**src/rtl/escalonador_saida.sv**
```systemverilog
// Output display scheduler: round-robin arbitration between the ALU monitor and
// the OUT instruction path, latching the winner and holding the display a while.
module escalonador_saida #(
    parameter int HOLD_CYCLES = 4,
    parameter int WIDTH       = 32
) (
    input  logic             clk,
    input  logic             rst_n,
    input  logic             req_alu,
    input  logic [WIDTH-1:0] alu_op1,
    input  logic [WIDTH-1:0] alu_op2,
    input  logic [WIDTH-1:0] alu_result,
    input  logic             req_out,
    input  logic [WIDTH-1:0] out_dado,
    output logic             ack_alu,
    output logic             ack_out,
    output logic [1:0]       controle,
    output logic [WIDTH-1:0] saida_1,
    output logic [WIDTH-1:0] saida_2,
    output logic [WIDTH-1:0] saida_result,
    output logic             ocupado
);
    localparam int CNT_W = (HOLD_CYCLES > 1) ? $clog2(HOLD_CYCLES) : 1;
    localparam logic [CNT_W-1:0] CNT_LOAD = CNT_W'(HOLD_CYCLES - 1);

    typedef enum logic {
        ST_IDLE = 1'b0,
        ST_HOLD = 1'b1
    } state_t;

    state_t           r_state;
    state_t           w_state_nxt;
    logic [CNT_W-1:0] r_cnt;
    logic [CNT_W-1:0] w_cnt_nxt;
    logic             r_last_alu;
    logic             w_last_alu_nxt;
    logic             r_ack_alu;
    logic             r_ack_out;
    logic             w_ack_alu_nxt;
    logic             w_ack_out_nxt;
    logic [1:0]       r_controle;
    logic [1:0]       w_controle_nxt;
    logic [WIDTH-1:0] r_saida_1;
    logic [WIDTH-1:0] r_saida_2;
    logic [WIDTH-1:0] r_saida_result;

    logic w_elig_alu;
    logic w_elig_out;
    logic w_slot;
    logic w_grant;
    logic w_win_alu;

    // A requester whose ack is currently high is masked so one request is never captured twice.
    assign w_elig_alu = req_alu & ~r_ack_alu;
    assign w_elig_out = req_out & ~r_ack_out;
    assign w_slot     = (r_state == ST_IDLE) || (r_cnt == '0);
    assign w_grant    = w_slot & (w_elig_alu | w_elig_out);
    assign w_win_alu  = w_elig_alu & (~w_elig_out | ~r_last_alu);

    always_comb begin
        w_state_nxt    = r_state;
        w_cnt_nxt      = r_cnt;
        w_last_alu_nxt = r_last_alu;
        w_ack_alu_nxt  = 1'b0;
        w_ack_out_nxt  = 1'b0;
        w_controle_nxt = r_controle;
        if (w_grant) begin
            w_state_nxt    = ST_HOLD;
            w_cnt_nxt      = CNT_LOAD;
            w_last_alu_nxt = w_win_alu;
            w_ack_alu_nxt  = w_win_alu;
            w_ack_out_nxt  = ~w_win_alu;
            w_controle_nxt = w_win_alu ? 2'b01 : 2'b10;
        end else if (r_state == ST_HOLD) begin
            if (r_cnt != '0) begin
                w_cnt_nxt = r_cnt - CNT_W'(1);
            end else begin
                w_state_nxt    = ST_IDLE;
                w_controle_nxt = 2'b00;
            end
        end
    end

    always_ff @(posedge clk or negedge rst_n) begin
        if (!rst_n) begin
            r_state    <= ST_IDLE;
            r_cnt      <= '0;
            r_last_alu <= 1'b0;
            r_ack_alu  <= 1'b0;
            r_ack_out  <= 1'b0;
            r_controle <= 2'b00;
        end else begin
            r_state    <= w_state_nxt;
            r_cnt      <= w_cnt_nxt;
            r_last_alu <= w_last_alu_nxt;
            r_ack_alu  <= w_ack_alu_nxt;
            r_ack_out  <= w_ack_out_nxt;
            r_controle <= w_controle_nxt;
        end
    end

    // An OUT grant only touches the result; the operand displays keep the last ALU values.
    always_ff @(posedge clk or negedge rst_n) begin
        if (!rst_n) begin
            r_saida_1      <= '0;
            r_saida_2      <= '0;
            r_saida_result <= '0;
        end else if (w_grant) begin
            if (w_win_alu) begin
                r_saida_1      <= alu_op1;
                r_saida_2      <= alu_op2;
                r_saida_result <= alu_result;
            end else begin
                r_saida_result <= out_dado;
            end
        end
    end

    assign ack_alu      = r_ack_alu;
    assign ack_out      = r_ack_out;
    assign controle     = r_controle;
    assign saida_1      = r_saida_1;
    assign saida_2      = r_saida_2;
    assign saida_result = r_saida_result;
    assign ocupado      = (r_state == ST_HOLD);

endmodule

```
**config.mk**
```make
export PLATFORM = asap7
export DESIGN_NAME = escalonador_saida
export DESIGN_NICKNAME = d
export VERILOG_FILES = /design/src/rtl/escalonador_saida.sv
export SDC_FILE = /design/constraint.sdc
export NUM_CORES = 1
export LEC_CHECK = 0
export ABC_CLOCK_PERIOD_IN_PS = 420
export BUFFER_PORTS_ARGS = -buffer_cell BUFx2_ASAP7_75t_R
export CAP_MARGIN = 20
export CORE_UTILIZATION = 40
export CORNER = BC
export DETAILED_ROUTE_END_ITERATION = 8
export PLACE_DENSITY = 0.67
export SYNTH_ARGS = -nofsm -noshare
export SYNTH_HDL_FRONTEND = slang
export SYNTH_SLANG_ARGS = --single-unit
```
**constraint.sdc**
```tcl
# times in ps, capacitances in fF
create_clock -name clk -period 420 [get_ports clk]
set_clock_uncertainty 20 [all_clocks]
set_input_delay 84 -clock clk [delete_from_list [all_inputs] [get_ports clk]]
set_output_delay 84 -clock clk [all_outputs]
set_load 5 [all_outputs]
```
**asap7_excerpts/config.mk**
```make
# Some lines of asap7/config.mk
# A value set with ?= is a default, which the design's own settings replace.
export DONT_USE_CELLS          = *x1p*_ASAP7* *xp*_ASAP7*
export DONT_USE_CELLS          += SDF* ICG*
export PLACE_DENSITY ?= 0.60
export MIN_ROUTING_LAYER       ?= M2
export MIN_CLK_ROUTING_LAYER   ?= M4
export MAX_ROUTING_LAYER       ?= M7
```
**asap7_excerpts/tech.lef**
```lef
# Some lines of asap7/lef/asap7_tech_1x_201209.lef
LAYER M1
  TYPE ROUTING ;
  DIRECTION VERTICAL ;
  PITCH 0.036 ;
  WIDTH 0.018 ;
END M1
LAYER M2
  TYPE ROUTING ;
  DIRECTION HORIZONTAL ;
  WIDTH 0.018 ;
  PITCH 0.045 0.036 ;
END M2
LAYER M3
  TYPE ROUTING ;
  DIRECTION VERTICAL ;
  PITCH 0.036 ;
  WIDTH 0.018 ;
END M3
LAYER M4
  TYPE ROUTING ;
  DIRECTION HORIZONTAL ;
  PITCH 0.048 ;
  WIDTH 0.024 ;
END M4
LAYER M5
  TYPE ROUTING ;
  DIRECTION VERTICAL ;
  PITCH 0.048 ;
  WIDTH 0.024 ;
END M5
LAYER M6
  TYPE ROUTING ;
  DIRECTION HORIZONTAL ;
  PITCH 0.064 ;
  WIDTH 0.032 ;
END M6
LAYER M7
  TYPE ROUTING ;
  DIRECTION VERTICAL ;
  PITCH 0.064 ;
  WIDTH 0.032 ;
  TYPE ROUTING ;
  DIRECTION VERTICAL ;
END M7
# Some lines of asap7/lef/asap7sc7p5t_28_R_1x_220121a.lef
SITE asap7sc7p5t
  CLASS CORE ;
  SIZE 0.054 BY 0.270 ;
END asap7sc7p5t
```
**asap7_excerpts/setRC.tcl**
```tcl
# Some lines of asap7/setRC.tcl
# kohm/um and fF/um, for estimates until the routed wires are extracted.
set_layer_rc -layer M2 -resistance 4.62311E-02 -capacitance 1.84542E-01
set_layer_rc -layer M3 -resistance 3.63251E-02 -capacitance 1.53955E-01
set_layer_rc -layer M4 -resistance 2.03083E-02 -capacitance 1.89434E-01
set_layer_rc -layer M5 -resistance 1.93005E-02 -capacitance 1.71593E-01
set_layer_rc -layer M6 -resistance 1.18619E-02 -capacitance 1.76146E-01
set_layer_rc -layer M7 -resistance 1.25311E-02 -capacitance 1.47030E-01
set_wire_rc -signal -resistance 3.23151E-02 -capacitance 1.73323E-01
set_wire_rc -clock -resistance 5.13971E-02 -capacitance 1.44549E-01
```
**asap7_excerpts/cells.lib**
```liberty
/* Parts of the Liberty data used for synthesis and timing (excerpt, values as in the source).
   Cells: for some kinds of gate, the type with the most instances after synthesis of run 1. Some
   cells of the worst setup path after synthesis of run 1 are included. Some of that path's arcs
   have their delay table, with only the index points near the path's slews and loads. Of an arc's
   conditions, only those that set its delay on the path are kept. The other tables are samples, cut
   to their first index points. Units and nominal conditions, the same in each file, are given once.
   Everything else is left out. */
/* asap7/lib/NLDM/asap7sc7p5t_AO_RVT_FF_nldm_211120.lib.gz */
library (asap7sc7p5t_AO_RVT_FF_nldm_211120) {
  delay_model : table_lookup;
  capacitive_load_unit (1,ff);
  leakage_power_unit : "1pW";
  time_unit : "1ps";
  voltage_unit : "1V";
  input_threshold_pct_fall : 50;
  input_threshold_pct_rise : 50;
  nom_temperature : 0;
  nom_voltage : 0.77;
  output_threshold_pct_fall : 50;
  output_threshold_pct_rise : 50;
  slew_lower_threshold_pct_fall : 10;
  slew_lower_threshold_pct_rise : 10;
  slew_upper_threshold_pct_fall : 90;
  slew_upper_threshold_pct_rise : 90;
  operating_conditions (PVT_0P77V_0C) {
    process : 1;
    temperature : 0;
    voltage : 0.77;
  }
  lu_table_template (delay_template_7x7_x1) {
    variable_1 : input_net_transition;
    variable_2 : total_output_net_capacitance;
  }
  cell (AO21x1_ASAP7_75t_R) {
    area : 0.08748;
    leakage_power () {
      value : 82.0151;
    }
    pin (Y) {
      direction : output;
      function : "(A1 * A2) + (B)";
    }
    pin (A1) {
      direction : input;
      capacitance : 0.620008;
    }
    pin (A2) {
      direction : input;
      capacitance : 0.634173;
    }
    pin (B) {
      direction : input;
      capacitance : 0.634463;
    }
  }
  cell (AO221x1_ASAP7_75t_R) {
    area : 0.1458;
    pin (Y) {
      direction : output;
      function : "(A1 * A2) + (B1 * B2) + (C)";
      timing () {
        related_pin : "A2";
        timing_sense : positive_unate;
        timing_type : combinational;
        when : "(A1 * B1 * !B2 * !C)";
        cell_fall (delay_template_7x7_x1) {
          index_1 ("10, 20");
          index_2 ("0.72, 1.44, 2.88");
          values ( \
            "22.137, 24.7101, 28.9707", \
            "23.9489, 26.5192, 30.7742" \
          );
        }
      }
      timing () {
        related_pin : "A2";
        timing_sense : positive_unate;
        timing_type : combinational;
        when : "(A1 * !B1 * !B2 * !C)";
        cell_rise (delay_template_7x7_x1) {
          index_1 ("10, 20");
          index_2 ("0.72, 1.44");
          values ( \
            "20.6938, 23.2567", \
            "22.6326, 25.187" \
          );
        }
      }
    }
    pin (A1) {
      direction : input;
      capacitance : 0.524398;
    }
    pin (A2) {
      direction : input;
      capacitance : 0.490212;
    }
    pin (B1) {
      direction : input;
      capacitance : 0.570435;
    }
    pin (B2) {
      direction : input;
      capacitance : 0.537586;
    }
    pin (C) {
      direction : input;
      capacitance : 0.534412;
    }
  }
}
/* asap7/lib/NLDM/asap7sc7p5t_INVBUF_RVT_FF_nldm_220122.lib.gz */
library (asap7sc7p5t_INVBUF_RVT_FF_nldm_211120) {
  lu_table_template (delay_template_7x7_x1) {
    variable_1 : input_net_transition;
    variable_2 : total_output_net_capacitance;
  }
  cell (BUFx2_ASAP7_75t_R) {
    area : 0.0729;
    pin (Y) {
      direction : output;
      function : "A";
      timing () {
        related_pin : "A";
        timing_sense : positive_unate;
        timing_type : combinational;
        cell_rise (delay_template_7x7_x1) {
          index_1 ("5, 10, 20, 40");
          index_2 ("2.88, 5.76");
          values ( \
            "15.1458, 19.2469", \
            "16.6819, 20.7855", \
            "19.4002, 23.4934", \
            "23.184, 27.2907" \
          );
        }
      }
    }
    pin (A) {
      direction : input;
      capacitance : 0.577042;
    }
  }
  cell (INVx1_ASAP7_75t_R) {
    area : 0.04374;
    leakage_power () {
      value : 32.6162;
    }
    pin (Y) {
      direction : output;
      function : "!A";
    }
    pin (A) {
      direction : input;
      capacitance : 0.683716;
    }
  }
  cell (INVx2_ASAP7_75t_R) {
    area : 0.05832;
    pin (Y) {
      direction : output;
      function : "!A";
      timing () {
        related_pin : "A";
        timing_sense : negative_unate;
        timing_type : combinational;
        cell_rise (delay_template_7x7_x1) {
          index_1 ("10, 20");
          index_2 ("2.88, 5.76");
          values ( \
            "8.52927, 12.3304", \
            "11.2629, 15.8389" \
          );
        }
      }
    }
    pin (A) {
      direction : input;
      capacitance : 1.32045;
    }
  }
}
/* asap7/lib/NLDM/asap7sc7p5t_SIMPLE_RVT_FF_nldm_211120.lib.gz */
library (asap7sc7p5t_SIMPLE_RVT_FF_nldm_250407) {
  lu_table_template (delay_template_7x7) {
    variable_1 : input_net_transition;
    variable_2 : total_output_net_capacitance;
  }
  cell (AND2x2_ASAP7_75t_R) {
    area : 0.08748;
    pin (Y) {
      direction : output;
      function : "(A * B)";
      timing () {
        related_pin : "B";
        timing_sense : positive_unate;
        timing_type : combinational;
        cell_fall (delay_template_7x7) {
          index_1 ("5, 10, 20");
          index_2 ("2.88, 5.76");
          values ( \
            "16.1726, 19.993", \
            "17.8149, 21.6388", \
            "20.9977, 24.8384" \
          );
        }
      }
    }
    pin (A) {
      direction : input;
      capacitance : 0.565527;
    }
    pin (B) {
      direction : input;
      capacitance : 0.577011;
    }
  }
}
/* asap7/lib/NLDM/asap7sc7p5t_SEQ_RVT_FF_nldm_220123.lib */
library (asap7sc7p5t_SEQ_RVT_FF_nldm_220123) {
  power_lut_template (passive_power_template_7x1) {
    variable_1 : input_transition_time;
  }
  cell (DFFASRHQNx1_ASAP7_75t_R) {
    area : 0.37908;
    leakage_power () {
      value : 190.671;
    }
    pin (QN) {
      direction : output;
      function : "IQN";
    }
    pin (CLK) {
      direction : input;
      capacitance : 0.503152;
      internal_power () {
        when : "(!D * !RESETN * !SETN * !QN)";
        rise_power (passive_power_template_7x1) {
          index_1 ("5, 10, 20");
          values ( \
            "0.3345, 0.32966, 0.324972" \
          );
        }
      }
    }
    pin (D) {
      direction : input;
      capacitance : 0.623429;
    }
    pin (RESETN) {
      direction : input;
      capacitance : 0.802909;
    }
    pin (SETN) {
      direction : input;
      capacitance : 1.16446;
    }
    ff (IQN,IQNN) {
      clear : "!SETN";
      clocked_on : "CLK";
      next_state : "!D";
      preset : "!RESETN";
    }
  }
}
```
### After elaboration in Yosys (flattened, before gate mapping)

Index checks and enable logic that the tools add are counted.

| storage, ports and cells | value |
|---|---|
| memories kept | 0 |
| output and inout port bits | 101 |
| logic and storage cells | 44 |
| register bits | 104 |
| memory bits (writable) | 0 |
| memory bits (read-only) | 0 |
| bits of input ports | 132 |
| latch bits | 0 |

| cells by class | value |
|---|---|
| add/sub/neg operators | 1 |
| divide/modulo/power cells | 0 |
| muxes and demuxes | 13 |
| reductions and logical operators | 8 |
| equal/unequal tests | 1 |
| order comparisons | 0 |
| shift operators | 0 |
| multipliers | 0 |
| bitwise gates (word level) | 12 |

Operators by type and width:

| operator | number |
|---|---|
| $mux 32 | 1 |
| $mux 2 | 7 |
| $not 1->1 | 6 |
| $reduce_and 2->1 | 3 |
| $reduce_bool 2->1 | 3 |
| $mux 1 | 5 |
| $and 1x1->1 | 4 |
| $logic_not 2->1 | 1 |
| $ne 2x2->1 const B | 1 |
| $or 1x1->1 | 2 |
| $sub 2x1->2 const B | 1 |
| $logic_or 1x1->1 | 1 |

### Logic depth before layout (Yosys ltp)

Gate-level depths: netlist of run 1.

| depth | value |
|---|---|
| depth in word-level cells | 7 |
| gate-level depth with buffers | 6 |
| gate-level depth less buffers | 4 |

### Least setup slack after synthesis of run 1

OpenSTA, ideal clock, no wires.

| timing | value |
|---|---|
| path kind | in2reg |
| from | in req_out |
| to | reg r_saida_result[10], in the netlist saida_result[10] |
| required time | 385.1 ps |
| slack | 202.2 ps |
| data arrival time | 182.9 ps |
| buffers on the path | 1 |
| cell stages on the path | 5 |
| setup time | 14.9 ps |
| cell sequence | AND2x2 -> AO221x1 -> INVx2 -> BUFx2 -> AO221x1 |

| between the ends | value |
|---|---|
| longest elaborated chain between the ends | 5 |
| elaborated cells between the ends (all ways) | 7 |
| classes of those cells | 1 x mux; 6 x bitwise |

RTL lines:

| item | line | text |
|---|---|---|
| from (decl) | 13 | `input logic req_out,` |
| $and 1x1->1 (*) | 55 | `assign w_elig_out = req_out & ~r_ack_out;` |
| $not 1->1 | 58 | `assign w_win_alu = w_elig_alu & (~w_elig_out \| ~r_last_alu);` |
| $or 1x1->1 | 58 |  |
| $and 1x1->1 | 58 |  |
| $mux 32 | 109 | `if (w_win_alu) begin` |
| to (signal assigned) | 112 | `r_saida_result <= alu_result;` |
| to (signal assigned) | 114 | `r_saida_result <= out_dado;` |
| to (decl) | 45 | `logic [WIDTH-1:0] r_saida_result;` |

Every way passes the cells marked *; elsewhere a longest branch is shown, timed or not.
A chain may end at the register's enable or synchronous reset.

### Worst setup path after layout of run 1

| timing | value |
|---|---|
| from | reg r_cnt[0] |
| to | reg r_saida_2[11], in the netlist saida_2[11] |

| between the ends | value |
|---|---|
| longest elaborated chain between the ends | 4 |

RTL lines:

| item | line | text |
|---|---|---|
| from (decl) | 33 | `logic [CNT_W-1:0] r_cnt;` |
| from (signal assigned) | 94 | `r_cnt <= w_cnt_nxt;` |
| $logic_not 2->1 | 56 | `assign w_slot = (r_state == ST_IDLE) \|\| (r_cnt == '0);` |
| $logic_or 1x1->1 | 56 |  |
| $and 1x1->1 | 57 | `assign w_grant = w_slot & (w_elig_alu \| w_elig_out);` |
| $reduce_and 2->1 (no source line) | n/a |  |
| to (signal assigned) | 111 | `r_saida_2 <= alu_op2;` |
| to (decl) | 44 | `logic [WIDTH-1:0] r_saida_2;` |

No other way between the ends.

### Cells and area after synthesis of run 1, for the excerpt's cell types

Cells by type:

| library cell | number | area (um^2) |
|---|---|---|
| DFFASRHQNx1 | 104 | 39.424 |
| INVx1 | 102 | 4.461 |
| AO21x1 | 67 | 5.861 |
| AO221x1 | 33 | 4.811 |
| BUFx2 | 18 | 1.312 |
| AND2x2 | 2 | 0.175 |
| INVx2 | 2 | 0.117 |
| types not in the excerpt (18) | 127 | 12.218 |
| all cells | 455 | 68.380 |

### Slew, load and delay along the worst setup path after synthesis of run 1

OpenSTA, ideal clock, no wires.

| start of the path | value |
|---|---|
| path kind | in2reg |
| input arrival | 84.0 ps |

Arcs:

| library cell | timing arc | edges | input slew (ps) | load capacitance (fF) | cell delay (ps) | output arrival (ps) |
|---|---|---|---|---|---|---|
| AND2x2 | B -> Y | fall -> fall | 0.0 | 2.96 | 14.6 | 98.6 |
| AO221x1 | A2 -> Y | fall -> fall | 11.0 | 2.59 | 28.3 | 126.9 |
| INVx2 | A -> Y | fall -> rise | 18.0 | 4.28 | 12.9 | 139.8 |
| BUFx2 | A -> Y | rise -> rise | 16.7 | 4.87 | 21.3 | 161.1 |
| AO221x1 | A2 -> Y | rise -> rise | 17.6 | 0.62 | 21.8 | 182.9 |

| at the end point | value |
|---|---|
| data arrival time | 182.9 ps |
| required time | 385.1 ps |
| slack | 202.2 ps |

==> results of run 1 <==
[layer usage]
metal  vias up  global-route usage (%)  share of wire, %  routed length, microns
M3         445                    16.5                46                     773
M2        2888                    19.4                35                     587
M6           0                       0                 0                       0
M4         150                    2.94                10                     173
M7           -                       0                 0                       0
M1        2018                       -                 -                       -
M5           0                    5.65               9.2                     156
[worst register-to-register path, delay by kind of cell (launching register included)]
family                 cells  stage delay, ps
AO/OA/AOI/OAI              2              57
buffers and inverters      1              44
flip-flops                 1              63
AND/OR/NAND/NOR            1              60
[metrics by stage]
step / utilization, % / hold slack (ps)
after floorplan: - / 17.1
after global placement: 53.5 / 18.8
after detailed placement: 53.5 / 19.0
after CTS: 54.8 / 18.8
after global routing: 54.8 / 19.9
final: 54.8 / 18.6
[kinds of logic after synthesis]
kind of cell,Yosys count,synth area share (%)
flops,104,57.7
xor+xnor,1,0.235
other cells,1,0.0640
simple gates,105,13.6
compound gates,111,17.5
buf+inv,133,10.9
[worst paths after layout]
check / cells after the start / end / slack, ps / start
max: 4 / saida_2[11]$_DFFE_PN0P_ / 163 / r_cnt[0]$_DFFE_PN0P_
min: 1 / r_last_alu$_DFFE_PN0P_ / 19 / r_last_alu$_DFFE_PN0P_
max reg2reg: 4 / saida_2[11]$_DFFE_PN0P_ / 163 / r_cnt[0]$_DFFE_PN0P_
min reg2reg: 1 / r_last_alu$_DFFE_PN0P_ / 19 / r_last_alu$_DFFE_PN0P_
max in group asynchronous: 2 / saida_result[7]$_DFFE_PN0P_ / 265 / rst_n
min in group asynchronous: 1 / saida_1[2]$_DFFE_PN0P_ / 30 / rst_n
[cells in the final DEF (no fill, tap or decap), drive strengths merged]
cell / instances
XNOR2: 1
AO21: 67
INV: 106
AND3: 62
NAND2: 2
NOR2: 35
OA21: 3
AO32: 1
AND2: 3
DFFASRHQN: 104
TIEHI: 104
OR2: 3
AO221: 33
AO22: 1
AOI21: 1
OAI21: 3
OA22: 1
BUF: 251
OAI22: 1
[flip-flops by register name, summed over array words and instances (netlist names)]
name	cells
r_cnt	2
ack_alu	1
saida_result	32
saida_1	32
r_last_alu	1
saida_2	32
ocupado	1
controle	2
ack_out	1
[power by group through the flow]
stage / clock (uW) / combinational, uW / sequential [uW]
after global routing: 271 / 1210 / 725
after CTS: 261 / 1170 / 716
final: 257 / 1170 / 716
after global placement: 0 / 1160 / 726
after detailed placement: 0 / 1170 / 727
after floorplan: 0 / 938 / 715
[final cells by class]
cell class	count	area (sq um)
Fill cell	906	76.2
Sequential cell	104	39.4
Multi-Input combinational cell	217	21.5
Timing Repair Buffer	237	17.4
Inverter	104	4.58
Tie cell	104	4.55
Tap cell	96	2.80
Clock buffer	14	2.08
Clock inverter	2	0.160
==> reports/qor.yml, run 1 <==
status: "finished, final reports clean"
cp_max_fo: 55
cts_hold_buf: 0
fmax_mhz: 3900
finalWirelength_mm: 1.69
grt_max_degree: 66
die-area_sq_um: 227
row_count: 48
h-tree-depth: 3
async_reset_ff_share_pct: 100
ys_top_cells_by_count: "104 x DFFASRHQNx1, 102 x INVx1, 67 x AO21x1, 62 x AND3x1, 35 x NOR2x1"
ys_warn_count: 1
grt-ovfl-total: 0
cts_tree: "built"
die_x_microns: 15.1
ant_nets: 0
num_io_pins: 233
p_leak_uw: 0.0385
yosys-top-cells-area: "DFFASRHQNx1 58%, AO21x1 8.6%, AND3x1 7.9%, AO221x1 7.0%, INVx1 6.5%"
num_vias: 5501
hp-class: "register to register"
dieHeight_microns: 15.1
postCtsSetupBuffers: 0
dp_cells: 862
clk_latency_ps: 49
p_total_uw: 2140
cp-start-kind: "register"
cts_root_buf: "BUFx4"
syn_area_per_cell_sq_um: 0.150
setup_viol: 0
endpoint_kind: "register"
grt_pass1_vias: 5262
port_buffers: 232
cpMostUsedCell: "AO21x1"
cts_buffer_depth: 2
worstMarginPinSlew_ps: 177
p_seq_share_pct: 33.5
synth_most_common_cell: "DFFASRHQNx1"
path_cells: "AO21x1 -> BUFx3 -> AND3x1 -> AO21x1"
synth_cell_types: 25
vdd_drop_max_uv: 6180
max_stage_delay_ps: 63
finalSetupTns_ps: 0
post_dp_cell_area_sq_um: 90.2
cts-resized-gates: 0
instances_no_fill: 878
cts.sinks: 104
yosysSeqAreaShare_pct: 57.7
switchingPower_uw: 927
wire_per_inst_microns: 1.92
rsz0062_at_grt: "no"
pwr-share-comb_pct: 54.5
drt_iter0_drc: 153
track_usage_pct: 8.95
cts_buffers: 9
layout-drive-gt1-share_pct: 34.1
final_max_slew_viol_count: 0
hpwlAfterDp_mm: 1.25
fin_crit_sh_pct: 61.1
grt_pass1_wl_mm: 2.60
syn_inst: 455
drc_errors: 0
p_clk_share_pct: 12.0
start_util_pct: 40.5
crit_buf_inv: 1
yosys.area.top_type: "DFFASRHQNx1"
core_sq_um: 169
area_delta_synth_final_pct: 35.2
antennaDiodeCount: 0
p_sw_share_pct: 43.3
power.internal_uw: 1210
arrival_ps: 272
synth_seq_cells: 104
crit_family: "flip-flops"
power.density_nw_per_um2: 23100
required_ps: 435
fin_area_sq_um: 92.5
final.min_clock_period_ps: 257
max_slew_margin_pct: 44.6
path_clk_slew_ps: 21
firstDrtPassIters: 4
post-place-ws_ps: 142
via_per_inst: 6.27
fin_ws_ps: 163
ys.flop_type: "DFFASRHQNx1"
hold_viol_final: 0
netlist.area_leader.share_pct: 57.7
cp_slowest_cell: "DFFASRHQNx1"
nets: 909
max-cap-violations: 0
critPathKind: "register to register"
synth_area_sq_um: 68.4
place.gp.congestion: 0.547
(Power assumes the default switching activity.)
==> run 2, diff against run 1 <==
- ABC_AREA: default -> 1
- ABC_CLOCK_PERIOD_IN_PS: 420 -> 257
- PLACE_DENSITY: 0.67 -> 0.66
- clock period: 420 -> 257 ps (I/O delays scaled with it)
==> reports/qor.yml, run 2 <==
synth_cell_types: 15  # -40%
critPathKind: "register to register"
cp-start-kind: "register"
cp_slowest_cell: "DFFASRHQNx1"
dp_cells: 944  # +9.5%
crit_cells: 7  # +3
port_buffers: 232  # unchanged
power.density_nw_per_um2: 35500  # +54%
ys_top_cells_by_count: "104 x DFFASRHQNx1, 104 x INVx1, 102 x NAND2x1, 69 x OAI21x1, 65 x AOI21x1"
ant_nets: 0  # unchanged
yosysSeqAreaShare_pct: 51.2  # -6.4 points
cpMostUsedCell: "NAND2x1"
grt-ovfl-total: 0  # unchanged
path_cells: "NAND2x1 -> OAI21x1 -> NOR2x2 -> BUFx3 -> AOI21x1 -> NAND2x1 -> BUFx2"
max_slew_margin_pct: 64.9  # +20 points
firstDrtPassIters: 4  # unchanged
crit_family: "simple AND/OR/NAND/NOR gates"
path_clk_slew_ps: 25  # +4 ps
yosys-top-cells-area: "DFFASRHQNx1 51%, NAND2x1 12%, OAI21x1 10%, AOI21x1 9.9%, NAND3x1 6.7%"
syn_inst: 515  # +13%
synth_area_sq_um: 76.9  # +13%
crit_buf_inv: 2  # +1
grt_max_degree: 34  # -48%
vdd_drop_max_uv: 12600  # +100%
cts-resized-gates: 0  # unchanged
cts_root_buf: "BUFx4"
fmax_mhz: 4470  # +15%
grt_pass1_vias: 6320  # +20%
synth_seq_cells: 104  # unchanged
max_stage_delay_ps: 49  # -14 ps
layout-drive-gt1-share_pct: 41.7  # +7.5 points
p_total_uw: 4030  # +88%
setup_viol: 0  # unchanged
num_vias: 6323  # +15%
area_delta_synth_final_pct: 47.5
clk_latency_ps: 51  # +2 ps
ys.flop_type: "DFFASRHQNx1"
top_layer: "M5"
instances_no_fill: 1098  # +25%
cts_buffer_depth: 2  # unchanged
drc_errors: 0  # unchanged
postCtsSetupBuffers: 0  # unchanged
cts.sinks: 104  # unchanged
antennaDiodeCount: 0  # unchanged
final_max_slew_viol_count: 0  # unchanged
num_io_pins: 233  # unchanged
status: "finished, final reports clean"
row_count: 51  # +6.3%
wire_per_inst_microns: 1.71  # -11%
nets: 1123  # +24%
cts_buffers: 9  # unchanged
place.gp.congestion: 0.554  # +1.2%
post-place-ws_ps: 31.2  # -111 ps
r2r-start: "ack_out$_DFF_PN0_"
fin_ws_ps: 33.4  # -130 ps
worstMarginPinSlew_ps: 112  # -64.7 ps
cp-startpoint: "ack_out$_DFF_PN0_"
reg2reg_depth: 7  # +3
dieHeight_microns: 15.9  # +5.3%
mostFrequentLayoutCell: "BUFx2"
via_per_inst: 5.76  # -8.1%
most-common-layout-cells: "370 x BUFx2, 104 x INVx1, 104 x DFFASRHQNx1, 104 x TIEHIx1, 102 x NAND2x1"
m2Wirelength_microns: 640  # +9.0%
die_x_microns: 15.9  # +5.3%
final.fill_count: 989  # +9.2%
required_ps: 275  # -160 ps
multi_input_area_sq_um: 30.4  # +42%
endpoint_kind: "register"
fin_crit_sh_pct: 87.0  # +26 points
finalWirelength_mm: 1.88  # +11%
syn_area_per_cell_sq_um: 0.149  # -0.59%
hold_slack_ps: 2.79  # -15.8 ps
netlist.area_leader.share_pct: 51.2  # -6.4 points
cp_max_fo: 18  # -67%
hpwlAfterDp_mm: 1.43  # +14%
die-area_sq_um: 252  # +11%
arrival_ps: 242  # -30 ps
drt_iter0_drc: 129  # -16%
ys_warn_count: 1  # unchanged
max-cap-violations: 0  # unchanged
area.sequential_sq_um: 39.4  # unchanged
start_util_pct: 40.4  # -0.12 points
h-tree-depth: 3  # unchanged
cts_tree: "built"
timing.rr.end: "saida_result[25]$_DFFE_PN0P_"
final.min_clock_period_ps: 224  # -33.1 ps
p_leak_uw: 0.0514  # +33%
r2r_slack_ps: 33  # -130 ps
wl_m4_microns: 278  # +61%
grt_pass1_wl_mm: 3.00  # +15%
async_reset_ff_share_pct: 100  # unchanged
finalSetupTns_ps: 0  # unchanged
yosys.area.top_type: "DFFASRHQNx1"
hp-class: "input pin to register"
m3_length_microns: 849  # +9.8%
rsz0062_at_grt: "no"
cp-endpoint: "saida_result[25]$_DFFE_PN0P_"
core_sq_um: 190  # +13%
hold_viol_final: 0  # unchanged
track_usage_pct: 9.26  # +0.30 points
==> run 2: changes by cell type after synthesis, moves of 32 or more <==
cell | before | now
OAI21x1 | 3 | 69
NAND3x1 | 0 | 32
NAND2x1 | 1 | 102
NOR2x1 | 35 | 0
AO21x1 | 67 | 1
AOI21x1 | 1 | 65
AND3x1 | 62 | 0
AO221x1 | 33 | 0
==> run 2: cells by family after synthesis <==
| family | Yosys count | share of synthesized area, % |
|---|---|---|
| flops | 104 | 51.2 |
| compound gates | 137 | 20.7 |
| simple gates | 138 | 18.9 |
| other cells | 1 | 0.0569 |
| buf+inv | 135 | 9.13 |
==> run 2: final cells by class <==
type                       count  area share, %
clock buffer                  10           1.02
timing repair buffer         392           25.8
inverter                     105           4.06
multi-input combinational    275           26.8
sequential                   104           34.7
tap                          102           2.62
clock inverter                 6          0.899
tie                          104           4.01
==> run 2: where the power goes <==
part	internal (uW)	switching, uW	total (uW)
sequential	1060	253	1310
clock	130	224	354
combinational	873	1490	2360
==> run 2: worst register-to-register path: cells and delay by family, from the launching register on <==
family,cells,stage delay (ps)
AO/OA/AOI/OAI,2,32
AND/OR/NAND/NOR,3,58
buffers and inverters,2,53
flip-flops,1,49
==> run 2: worst min-delay path by stage <==
stage,start,endpoint,slack (ps),cells past startpoint
global placement,saida_2[2]$_DFFE_PN0P_,saida_2[2]$_DFFE_PN0P_,18,1
finish,alu_op2[6],saida_2[6]$_DFFE_PN0P_,3,4
CTS,alu_op2[1],saida_2[1]$_DFFE_PN0P_,1,4
floorplan,rst_n,ack_alu$_DFF_PN0_,14,0
global route,alu_op1[15],saida_1[15]$_DFFE_PN0P_,0.04,4
detailed placement,saida_2[24]$_DFFE_PN0P_,saida_2[24]$_DFFE_PN0P_,18,1
==> run 2: layer usage <==
layer | up-vias | global-route usage (%)
M1 | 2429 | -
M2 | 3326 | 20.2
M3 | 457 | 17.6
M4 | 111 | 4.75
M5 | 0 | 3.21
M6 | 0 | 0
M7 | - | 0
==> run 2: per-stage QoR <==
stage | cell area (sq um) | util (%)
after CTS | 113 | 59.3
after global routing | 113 | 59.6
final | 113 | 59.6
after detailed placement | 101 | 53.2
after floorplan | 81.4 | -
after global placement | 101 | 53.2
==> run 2: repair_timing <==
item                                    4_1_cts  5_1_grt
endpoints found under the setup margin        0        0
endpoints found under the hold margin       107        8
hold buffers                                130        8
==> run 3, diff against run 2 <==
- CTS_BUF_LIST: default -> BUFx16f_ASAP7_75t_R
==> reports/qor.yml, run 3 (synthesized netlist as in run 2, its figures left out) <==
endpoint_kind: "register"
grt_max_degree: 34  # unchanged
firstDrtPassIters: 4  # unchanged
use_m3_pct: 15.6  # -2.0 points
num_io_pins: 233  # unchanged
finalSetupTns_ps: 0  # unchanged
p_seq_share_pct: 32.3  # -0.3 points
critPathKind: "register to register"
postCtsSetupBuffers: 0  # unchanged
pwr-share-comb_pct: 53.0  # -5.6 points
hp-class: "input pin to register"
p_leak_uw: 0.0475  # -7.5%
switchingPower_uw: 1950  # -0.96%
power.density_nw_per_um2: 38700  # +9.1%
nets: 986  # -12%
final.fill_count: 1009  # +2.0%
drt_iter0_drc: 133  # +3.1%
setup_viol: 0  # unchanged
cpMostUsedCell: "OAI21x1"
fmax_mhz: 4710  # +5.2%
via_per_inst: 5.92  # +2.7%
ant_nets: 0  # unchanged
use_m2_pct: 19.2  # -1.1 points
cts_root_buf: "BUFx16f"
finalWirelength_mm: 1.75  # -6.6%
max_slew_margin_pct: 64.6  # -0.22 points
h-tree-depth: 3  # unchanged
cts_hold_buf: 1  # -99%
cts-resized-gates: 0  # unchanged
area.sequential_sq_um: 39.4  # unchanged
m3_length_microns: 756  # -11%
status: "finished, final reports clean"
most-common-layout-cells: "233 x BUFx2, 104 x INVx1, 104 x DFFASRHQNx1, 104 x TIEHIx1, 102 x NAND2x1"
cts_buffer_depth: 2  # unchanged
die-area_sq_um: 252  # unchanged
required_ps: 260  # -15 ps
clk_latency_ps: 38  # -12 ps
core_sq_um: 190  # unchanged
max-cap-violations: 0  # unchanged
worstMarginPinSlew_ps: 113  # +0.707 ps
grt-ovfl-total: 0  # unchanged
path_cells: "AND2x2 -> OAI21x1 -> NOR2x2 -> BUFx3 -> INVx1 -> OAI21x1"
area_delta_synth_final_pct: 36.8
vdd_drop_max_uv: 12000  # -4.5%
dieHeight_microns: 15.9  # unchanged
m4_usage_pct: 5.16  # +0.41 points
final_max_slew_viol_count: 0  # unchanged
p_sw_share_pct: 47.8  # -1.0 points
start_util_pct: 40.4  # unchanged
place.gp.congestion: 0.554  # unchanged
power.internal_uw: 2130  # +3.3%
row_count: 51  # unchanged
max_stage_delay_ps: 48  # about the same
wire_per_inst_microns: 1.82  # +6.7%
cp-start-kind: "register"
path_clk_slew_ps: 13  # -12 ps
grt_pass1_vias: 5671  # -10%
rsz0062_at_grt: "no"
antennaDiodeCount: 0  # unchanged
layout-drive-gt1-share_pct: 32.4  # -9.3 points
mostFrequentLayoutCell: "BUFx2"
fin_crit_sh_pct: 82.7  # -4.3 points
p_clk_share_pct: 14.7  # +5.9 points
busiest_layer: "M2"
drc_errors: 0  # unchanged
hpwlAfterDp_mm: 1.43  # unchanged
num_vias: 5685  # -10%
cp_slowest_cell: "DFFASRHQNx1"
m2Wirelength_microns: 600  # -6.3%
track_usage_pct: 8.65  # -0.60 points
multi_input_area_sq_um: 30.4  # unchanged
p_total_uw: 4080  # +1.2%
die_x_microns: 15.9  # unchanged
cp_max_fo: 18  # unchanged
final.min_clock_period_ps: 212  # -11.1 ps
wl_m4_microns: 290  # +4.3%
grt_pass1_wl_mm: 2.78  # -7.2%
cts.sinks: 104  # unchanged
cts_buffers: 9  # unchanged
arrival_ps: 216  # -26 ps
hold_viol_final: 0  # unchanged
port_buffers: 232  # unchanged
cts_tree: "built"
==> run 3: cell count changes in the layout (fill, tap and decap cells not counted) <==
| cell | change |
|---|---|
| BUFx12 | -1 |
| BUFx16f | +9 |
| BUFx2 | -137 |
| BUFx4 | -9 |
| INVx2 | +1 |
==> run 3: through the flow <==
stage | std cells | hold slack, ps | setup WS, ps | cell area (sq um) | utilization (%)
after floorplan | 618 | 14.5 | 56.5 | 81.4 | -
after global placement | 944 | 17.8 | 33.4 | 101 | 53.2
after detailed placement | 944 | 18.0 | 31.2 | 101 | 53.2
after CTS | 961 | 3.41 | 41.7 | 105 | 55.3
after global routing | 961 | 2.59 | 31.9 | 105 | 55.3
final | 961 | 3.88 | 44.5 | 105 | 55.3
==> run 3: cell type report <==
| type | count | share of cell area (%) |
|---|---|---|
| Multi-Input combinational cell | 275 | 28.9 |
| Inverter | 105 | 4.38 |
| Tap cell | 102 | 2.83 |
| Tie cell | 104 | 4.32 |
| Clock inverter | 7 | 1.02 |
| Timing Repair Buffer | 255 | 18.3 |
| Sequential cell | 104 | 37.4 |
| Clock buffer | 9 | 2.74 |
==> run 3: path summary, 6_finish.rpt <==
check	to	depth (start not counted)	slack, ps	startpoint
max reg2reg	controle[0]$_DFFE_PN0P_	6	45	ack_alu$_DFF_PN0_
max in group asynchronous	saida_2[21]$_DFFE_PN0P_	3	153	rst_n
min reg2reg	saida_2[31]$_DFFE_PN0P_	1	18	saida_2[31]$_DFFE_PN0P_
min in group asynchronous	saida_result[14]$_DFFE_PN0P_	2	9	rst_n
max	controle[0]$_DFFE_PN0P_	6	45	ack_alu$_DFF_PN0_
min	saida_2[7]$_DFFE_PN0P_	3	4	alu_op2[7]
==> run 3: metal layers <==
layer / vias to the layer above / share of wire [%]
M7: - / 0
M6: 0 / 0
M5: 0 / 6.0
M4: 117 / 17
M3: 418 / 43
M2: 2995 / 34
M1: 2155 / -
==> run 3: critical path: cells and delay by family (launching register included) <==
kind / cells / cell delay, ps
buffers and inverters: 2 / 57
flip-flops: 1 / 48
AND/OR/NAND/NOR: 2 / 48
AO/OA/AOI/OAI: 2 / 21
==> run 3: power groups by stage <==
stage / registers [uW] / clock network, uW / logic [uW]
floorplan: 1300 / 0 / 1650
global placement: 1330 / 0 / 2160
detailed placement: 1330 / 0 / 2180
CTS: 1320 / 605 / 2180
global route: 1340 / 624 / 2260
finish: 1320 / 598 / 2160
